`config.mk`:
```
export PLATFORM = asap7
export DESIGN_NAME = fp16_round_pack
export DESIGN_NICKNAME = d
export VERILOG_FILES = /design/src/rtl/fp16_round_pack.sv
export SDC_FILE = /design/constraint.sdc
export NUM_CORES = 1
export LEC_CHECK = 0
export ABC_AREA = 1
export ABC_CLOCK_PERIOD_IN_PS = 330
export BUFFER_PORTS_ARGS = -buffer_cell BUFx2_ASAP7_75t_R
export CORE_ASPECT_RATIO = 1.4
export CORE_MARGIN = 1
export CORE_UTILIZATION = 32
export CORNER = TC
export DETAILED_ROUTE_END_ITERATION = 12
export GPL_ROUTABILITY_DRIVEN = 0
export HOLD_SLACK_MARGIN = 15.0
export PLACE_DENSITY_LB_ADDON = 0.05
export SLEW_MARGIN = 20
export SYNTH_ARGS = -nofsm -noshare
export SYNTH_HDL_FRONTEND = slang
export SYNTH_SLANG_ARGS = --single-unit
```
`constraint.sdc`:
```
# times in ps, capacitances in fF
create_clock -name CLK -period 330 [get_ports CLK]
set_input_delay 16.5 -clock CLK [delete_from_list [all_inputs] [get_ports CLK]]
set_output_delay 16.5 -clock CLK [all_outputs]
set_load 2 [all_outputs]
```
`src/rtl/fp16_round_pack.sv`:
```
// fp16_round_pack: normalize, round-to-nearest-even and pack a raw binary16 product, two-stage valid/ready pipeline.
// Optional macro SUBNORMAL_EN: tiny results become rounded subnormals instead of flushing to zero.
module fp16_round_pack #(
    parameter int EW = 7,
    parameter int MW = 22
) (
    input  logic          CLK,
    input  logic          RST_N,
    input  logic          IN_VALID,
    output logic          IN_READY,
    input  logic          IN_SIGN,
    input  logic [EW-1:0] IN_EXP,
    input  logic [MW-1:0] IN_MANT,
    output logic          OUT_VALID,
    input  logic          OUT_READY,
    output logic [15:0]   Q,
    output logic [4:0]    FLAGS
);

`ifdef SUBNORMAL_EN
    // The hidden bit is only needed when denormalizing.
    localparam int SIG_W = 11;
`else
    localparam int SIG_W = 10;
`endif

    logic             s1_valid_reg;
    logic             s1_sign_reg;
    logic [EW:0]      s1_exp_reg;
    logic [SIG_W-1:0] s1_sig_reg;
    logic             s1_g_reg;
    logic             s1_s_reg;
    logic             s1_zero_reg;

    logic             out_valid_reg;
    logic [15:0]      q_reg;
    logic [4:0]       flags_reg;

    logic             s1_adv;
    logic             s2_adv;

    logic             inc;
    logic [10:0]      frac_sum;
    logic [EW:0]      exp_r;
    logic             tiny;
    logic [15:0]      q_next;
    logic [4:0]       flags_next;

    assign s2_adv    = !out_valid_reg || OUT_READY;
    assign s1_adv    = !s1_valid_reg || s2_adv;
    assign IN_READY  = s1_adv;
    assign OUT_VALID = out_valid_reg;
    assign Q         = q_reg;
    assign FLAGS     = flags_reg;

    always_ff @(posedge CLK or negedge RST_N) begin
        if (!RST_N) begin
            s1_valid_reg <= 1'b0;
            s1_sign_reg  <= 1'b0;
            s1_exp_reg   <= '0;
            s1_sig_reg   <= '0;
            s1_g_reg     <= 1'b0;
            s1_s_reg     <= 1'b0;
            s1_zero_reg  <= 1'b0;
        end else if (s1_adv) begin
            s1_valid_reg <= IN_VALID;
            if (IN_VALID) begin
                s1_sign_reg <= IN_SIGN;
                s1_zero_reg <= (IN_MANT == '0);
                // A product in [2,4) gains one exponent step.
                s1_exp_reg  <= {IN_EXP[EW-1], IN_EXP} + {{EW{1'b0}}, IN_MANT[MW-1]};
                if (IN_MANT[MW-1]) begin
                    s1_sig_reg <= IN_MANT[MW-11 +: SIG_W];
                    s1_g_reg   <= IN_MANT[MW-12];
                    s1_s_reg   <= |IN_MANT[MW-13:0];
                end else begin
                    s1_sig_reg <= IN_MANT[MW-12 +: SIG_W];
                    s1_g_reg   <= IN_MANT[MW-13];
                    s1_s_reg   <= |IN_MANT[MW-14:0];
                end
            end
        end
    end

`ifdef SUBNORMAL_EN
    logic [EW:0]  amt_full;
    logic [3:0]   amt;
    logic [23:0]  sh_vec;
    logic         sub_g;
    logic         sub_s;
    logic         sub_inexact;
    logic [10:0]  sub_sum;

    // Denormalize: bits shifted past the guard position fold into sticky; carry into bit 10 yields the smallest normal.
    always_comb begin
        amt_full    = (EW+1)'(1) - s1_exp_reg;
        amt         = (amt_full > (EW+1)'(12)) ? 4'd12 : amt_full[3:0];
        sh_vec      = {s1_sig_reg, s1_g_reg, 12'd0} >> amt;
        sub_g       = sh_vec[12];
        sub_s       = (|sh_vec[11:0]) | s1_s_reg;
        sub_sum     = sh_vec[23:13] + {10'd0, sub_g & (sub_s | sh_vec[13])};
        sub_inexact = sub_g | sub_s;
    end
`endif

    always_comb begin
        inc        = s1_g_reg & (s1_s_reg | s1_sig_reg[0]);
        frac_sum   = {1'b0, s1_sig_reg[9:0]} + {10'd0, inc};
        exp_r      = s1_exp_reg + {{EW{1'b0}}, frac_sum[10]};
        tiny       = s1_exp_reg[EW] || (s1_exp_reg == '0);
        q_next     = {s1_sign_reg, 15'd0};
        flags_next = 5'b00000;
        if (s1_zero_reg) begin
            q_next     = {s1_sign_reg, 15'd0};
            flags_next = 5'b00000;
        end else if (tiny) begin
`ifdef SUBNORMAL_EN
            q_next     = {s1_sign_reg, 4'd0, sub_sum};
            flags_next = {2'b00, sub_inexact, 1'b0, sub_inexact};
`else
            q_next     = {s1_sign_reg, 15'd0};
            flags_next = 5'b00101;
`endif
        end else if (exp_r >= (EW+1)'(31)) begin
            q_next     = {s1_sign_reg, 5'h1F, 10'd0};
            flags_next = 5'b00011;
        end else begin
            q_next     = {s1_sign_reg, exp_r[4:0], frac_sum[9:0]};
            flags_next = {4'b0000, s1_g_reg | s1_s_reg};
        end
    end

    always_ff @(posedge CLK or negedge RST_N) begin
        if (!RST_N) begin
            out_valid_reg <= 1'b0;
            q_reg         <= 16'h0000;
            flags_reg     <= 5'b00000;
        end else if (s2_adv) begin
            out_valid_reg <= s1_valid_reg;
            if (s1_valid_reg) begin
                q_reg     <= q_next;
                flags_reg <= flags_next;
            end
        end
    end

endmodule

```
==> results of run 1 <==
==> timing repair <==
item | in CTS | in global routing
hold buffers | 64 | 1
hold endpoints to repair | 67 | 1
endpoints found under the setup margin | 0 | 1
resized for setup | 0 | 1
==> through the flow <==
stage	area [sq um]	setup slack, ps	power (mW)
after detailed placement	48.41	26.01	0.2973
after floorplan	41.42	33.51	0.2608
final	54.09	24.20	0.4039
after CTS	54.00	4.304	0.4092
after global routing	54.09	7.752	0.4229
after global placement	48.41	31.32	0.2972
==> layout make-up <==
class                      count  area (sq um)  share of cell area
clock buffer                   8        0.9331             0.01725
inverter                      51         2.537             0.04690
timing repair buffer         133         9.900              0.1830
sequential                    43         16.30              0.3013
tap                           96         2.799             0.05175
tie                           45         1.968             0.03639
multi-input combinational    188         19.65              0.3633
==> logic make-up (layout without fill, tap and decap cells) <==
| kind of cell | after synthesis | in the layout | share of synthesized area |
|---|---|---|---|
| other | 2 | 45 | 0.002212 |
| AND/OR/NAND/NOR | 101 | 101 | 0.2581 |
| buffers and inverters | 61 | 192 | 0.08850 |
| flip-flops | 43 | 43 | 0.4122 |
| AO/OA/AOI/OAI | 80 | 80 | 0.2105 |
| XOR/XNOR | 7 | 7 | 0.02839 |
==> placed cells by master (no fill, tap or decap), types with 2 or more instances in the layout <==
cell type / Yosys / final
XOR2x2: 5 / 5
AO22x1: 2 / 2
AOI21x1: 6 / 6
XNOR2x2: 2 / 2
OA21x2: 5 / 5
TIEHIx1: 1 / 43
OAI21x1: 26 / 26
NAND3x2: 2 / 2
AND3x1: 6 / 6
BUFx8: 1 / 2
NAND2x1: 21 / 21
TIELOx1: 1 / 2
INVx3: 2 / 2
INVx5: 2 / 2
BUFx3: 0 / 14
BUFx2: 7 / 120
BUFx4: 0 / 5
DFFASRHQNx1: 43 / 43
NOR2x2: 4 / 4
OA211x2: 2 / 2
NAND2x2: 5 / 5
OR3x1: 9 / 9
NOR2x1: 28 / 28
AND2x2: 14 / 14
INVx1: 45 / 44
INVx2: 1 / 2
NOR3x1: 3 / 3
OR4x1: 5 / 5
AO21x1: 36 / 36
==> Yosys cell counts, drive strengths merged <==
cell	number	share of area
OR3	9	0.020
NAND3	3	0.019
AO21	36	0.080
OA211	2	0.0059
AND2	14	0.031
OA21	5	0.013
OR5	1	0.0029
OAI21	26	0.077
OR4	6	0.016
XOR2	5	0.020
TIEHI	1	0.0011
NOR3	3	0.012
AND3	6	0.013
INV	51	0.064
TIELO	1	0.0011
AOI22	1	0.0037
OA22	1	0.0037
AOI21	6	0.018
AO22	2	0.0066
XNOR2	2	0.0081
OAI22	1	0.0037
NOR2	32	0.077
NAND2	26	0.065
DFFASRHQN	43	0.41
AND4	1	0.0026
BUF	10	0.025
==> critical path, cell delays in order (launching register included) <==
cell and delay, ps:
DFFASRHQNx1 72, NOR2x1 27, AND2x2 28, NOR2x1 34, INVx2 35, OR3x1 39
BUFx2 22, OAI22x1 11, BUFx2 21
==> path summary, 6_finish.rpt <==
| check | startpoint | end | cells past startpoint | slack, ps |
|---|---|---|---|---|
| setup / recovery | OUT_VALID | s1_zero_reg | 8 | 24 |
| hold / removal | IN_MANT[9] | s1_g_reg | 4 | 17 |
| setup reg to reg | OUT_VALID | s1_zero_reg | 8 | 24 |
| hold reg to reg | Q[10] | Q[10] | 1 | 56 |
| max in group asynchronous | RST_N | s1_exp_reg[2] | 5 | 250 |
| min in group asynchronous | RST_N | Q[10] | 5 | 21 |
==> per-layer routing <==
metal / track usage / routed length (um)
M7: 0 / 0
M2: 0.1263 / 303
M5: 0.01981 / 24
M3: 0.1257 / 402
M4: 0.01917 / 44
M6: 0 / 0
==> power by group through the flow <==
stage / clock [mW] / combinational [mW] / sequential [mW]
2_1_floorplan: 0 / 0.0990 / 0.162
3_3_place_gp: 0 / 0.135 / 0.162
3_5_place_dp: 0 / 0.136 / 0.162
4_1_cts: 0.102 / 0.149 / 0.158
5_1_grt: 0.106 / 0.157 / 0.159
6_report: 0.0987 / 0.148 / 0.158
==> metrics.md, run 1 <==
| Metric | Value |
|---|---|
| Library cells used by synthesis | `36` |
| DR WL/cell | `1.376 um` |
| Fmax | `around 3300 MHz` |
| Filler Cell Count | `a little under 700` |
| PwrDens | `between 7000 and 8000 nW/um^2` |
| Clock group share of total power | `0.244` |
| Synth Warn # | `1` |
| Die W | `approximately 11 um` |
| CTS clk-pin slew, worst paths | `around 25 ps` |
| Clock latency on the worst-skew pair | `between 50 and 60 ps` |
| Setup crit end kind | `flip-flop` |
| Max FFs per register | `16` |
| CTS tree | `done` |
| Crit path max fanout | `9` |
| Area Overhead vs Synth | `36.80%` |
| CTS H-tree lvls | `2` |
| Peak VDD IR | `around 2.6 mV` |
| Layout cell share with drive strength beyond 1 | `0.4038` |
| Worst slew pin tran | `149.4 ps` |
| Core area | `121.1 sq um` |
| Drt total wl | `~780 um` |
| TritonCTS Buffers | `5` |
| Final hold viol count | `0` |
| Overall routing resource usage | `0.05999` |
| Die Ht | `~15 um` |
| TritonRoute pass-1 iters | `3` |
| DRT antenna net count | `0` |
| Residual DRC count | `0` |
| Setup violators final | `0` |
| Port bufs | `54` |
| Seq/Total Area, Yosys | `0.4122` |
| Die area | `between 150 and 200 sq um` |
| Setup TNS Final | `0 ps` |
| First-pass GRT wire length | `about 1300 um` |
| Cell Area, Synth | `39.54 sq um` |
| Pin count of the biggest net entering global routing | `35` |
| Clock tree sinks | `43` |
| # nets final | `501` |
| Final Cycle Share | `0.9267` |
| Vias/cell | `around 5.2` |
| CP arrival | `347 ps` |
| Unrepaired setup endpoints after global routing | `false` |
| Sequential share of power | `0.390` |
| Minimum clock period | `305.8 ps` |
| Startpoint Class | `flip-flop` |
| Fin Hold WS | `16.87 ps` |
| I/O pin count | `57` |
| Cells after Synth | `294` |
| Maximum clock path buffer count | `2` |
| Mapped Avg Cell Area | `about 0.13 sq um` |
| # rows | `48` |
| Max Transition Viols Final | `0` |
| Int Power | `between 0.2 and 0.3 mW` |
| Initial drt markers | `57` |
| P_leak | `37.04 nW` |
| Vias | `~2900` |
| Final core occ | `0.4468` |
| # Max-Cap Violations | `0` |
| Worst Path Required | `around 370 ps` |
| NetSw | `between 0.1 and 0.15 mW` |
| Setup Skew | `3.569 ps` |
| Sw frac | `0.3537` |
| Combinational cell fraction of total power | `0.365` |
| HP Class | `in2reg` |
| Crit Path Category | `reg2reg` |
| Dpl cells | `491` |
| Post-route insts no fill | `around 560` |
| Setup bufs post-CTS | `0` |
| CTS root buf | `BUFx4` |
| Outcome | `completed` |
| Ant diodes | `0` |
| Vias in the first global route | `slightly below 3000` |
| DP Wirelength | `a little over 600 um` |
| Slew HR | `0.5332` |
| Grt ovf | `0` |
| Starting Density | `0.3266` |
| Synth Register Bits | `between 40 and 50` |
No activity file was read; power rests on OpenSTA's default activity.
==> run 2: changes to the inputs <==
--- a/config.mk
+++ b/config.mk
@@ -10,7 +10,7 @@
 export BUFFER_PORTS_ARGS = -buffer_cell BUFx2_ASAP7_75t_R
 export CORE_ASPECT_RATIO = 1.4
 export CORE_MARGIN = 1
-export CORE_UTILIZATION = 32
+export CORE_UTILIZATION = 57
 export CORNER = TC
 export DETAILED_ROUTE_END_ITERATION = 12
 export GPL_ROUTABILITY_DRIVEN = 0
==> run 2 against run 1 <==
Effect of this change: routed wire length fell by 11%; clock power fell by 11%; fmax fell by 0.75%; power fell by 2.9%; combinational power barely moved; sequential power barely moved.
==> metrics.md, run 2 (same netlist as run 1, synthesis figures left out) <==
| Metric | Value |
|---|---|
| Outcome | `completed` |
| # rows | `36` |
| Area Overhead vs Synth | `34.77%` |
| Setup Skew | `between 7 and 8 ps` |
| Setup crit end kind | `flip-flop` |
| DR WL/cell | `between 1 and 1.5 um` |
| Unrepaired setup endpoints after global routing | `false` |
| Worst slew pin tran | `about 180 ps` |
| Register area | `between 15 and 20 sq um` |
| Core area | `about 68 sq um` |
| CP arrival | `345 ps` |
| Crit Path Category | `reg2reg` |
| Final WS setup | `21.89 ps` |
| Startpoint Class | `flip-flop` |
| Initial drt markers | `40` |
| Drt total wl | `roughly 690 um` |
| Multi-input logic area | `between 15 and 20 sq um` |
| Place WS | `approximately 28 ps` |
| Clock latency on the worst-skew pair | `56 ps` |
| Filler Cell Count | `~370` |
| Commonest non-fill, non-tap cells in the layout | `126 x BUFx2, 45 x INVx1, 43 x DFFASRHQNx1, 43 x TIEHIx1, 36 x AO21x1` |
| Post-route insts no fill | `540` |
| Post-CTS sizing | `0` |
| CTS root buf | `BUFx2` |
| Fmax | `~3200 MHz` |
| Maximum clock path buffer count | `2` |
| Ant diodes | `0` |
| First-pass GRT wire length | `1226 um` |
| Vias/cell | `between 5 and 6` |
| Vias | `between 2000 and 3000` |
| Layout cell share with drive strength beyond 1 | `0.4017` |
| Clock tree sinks | `43` |
| # nets final | `~500` |
| Setup bufs post-CTS | `0` |
| Starting Density | `0.5840` |
| Final Cycle Share | `0.9337` |
| DP Wirelength | `between 500 and 600 um` |
| CTS H-tree lvls | `2` |
| HP Class | `in2reg` |
| Reg2Reg Setup Slack | `about 22 ps` |
| PwrDens | `7357 nW/um^2` |
| Residual DRC count | `0` |
| Overall routing resource usage | `0.08837` |
| Grt ovf | `0` |
| Setup TNS Final | `0 ps` |
| Crit path max fanout | `6` |
| TritonCTS Buffers | `5` |
| I/O pin count | `between 50 and 60` |
| Final hold viol count | `0` |
| Setup violators final | `0` |
| Port bufs | `54` |
| Worst Path Required | `367 ps` |
| P_leak | `~37 nW` |
| TritonRoute pass-1 iters | `3` |
| # Max-Cap Violations | `0` |
| Minimum clock period | `308.1 ps` |
| Dpl cells | `between 400 and 500` |
| Tot Pwr | `about 0.39 mW` |
| Pin count of the biggest net entering global routing | `44` |
| Vias in the first global route | `roughly 3000` |
| Commonest non-fill, non-tap cell in the layout | `BUFx2` |
| Max FFs per register | `16` |
| Peak VDD IR | `between 2 and 2.5 mV` |
| DRT antenna net count | `0` |
| Die area | `107.2 sq um` |
| Die Ht | `approximately 12 um` |
| CTS clk-pin slew, worst paths | `~42 ps` |
| Slew HR | `0.4381` |
| CTS tree | `done` |
| CTS Hold Bufs | `67` |
| Max Transition Viols Final | `0` |
| Die W | `9.039 um` |
[run 2: through the flow]
stage                       util  cell area [sq um]  hold WS (ps)
final                     0.7870              53.29         18.59
after global routing      0.7870              53.29         17.13
after CTS                 0.7870              53.29         16.40
after detailed placement  0.7028              47.59         31.92
after global placement    0.7028              47.59         31.50
after floorplan                -              41.42        -4.663
[run 2: layout make-up]
class,instances,area share
clock buffers,7,0.01395
clock inverters,1,0.001368
multi-input cells,188,0.3688
repair buffers,133,0.1863
well taps,72,0.03940
inverters,51,0.04733
flip-flops and latches,43,0.3059
tie cells,45,0.03694
[run 2: power by group]
group | internal (mW) | switching (mW) | total (mW)
registers | 0.140 | 0.0179 | 0.158
logic | 0.0696 | 0.0768 | 0.146
clock network | 0.0395 | 0.0485 | 0.0880
total | 0.249 | 0.143 | 0.392
[run 2: path summary, 6_finish.rpt]
kind | cells past startpoint | startpoint | to
hold / removal | 4 | IN_EXP[0] | s1_exp_reg[0]
max in group asynchronous | 3 | RST_N | s1_s_reg
hold reg to reg | 1 | Q[13] | Q[13]
setup reg to reg | 10 | s1_sig_reg[3] | FLAGS[0]
min in group asynchronous | 3 | RST_N | s1_sig_reg[0]
setup / recovery | 10 | s1_sig_reg[3] | FLAGS[0]
[run 2: critical path, cell delays in order, from the launching register on]
cell,delay [ps]
DFFASRHQNx1,83
NOR2x2,24
NAND2x2,23
NOR2x2,21
NAND3x2,32
INVx3,17
NAND2x1,21
NAND2x1,16
OAI21x1,21
OAI21x1,17
NAND2x2,12
[run 2: metal layers]
layer | vias to the layer above | GRT usage | wire, um
M3 | 115 | 0.1946 | 365
M2 | 1540 | 0.1762 | 237
M1 | 1242 | - | -
M6 | 0 | 0 | 0
M7 | - | 0 | 0
M4 | 26 | 0.03295 | 61
M5 | 0 | 0.02697 | 25
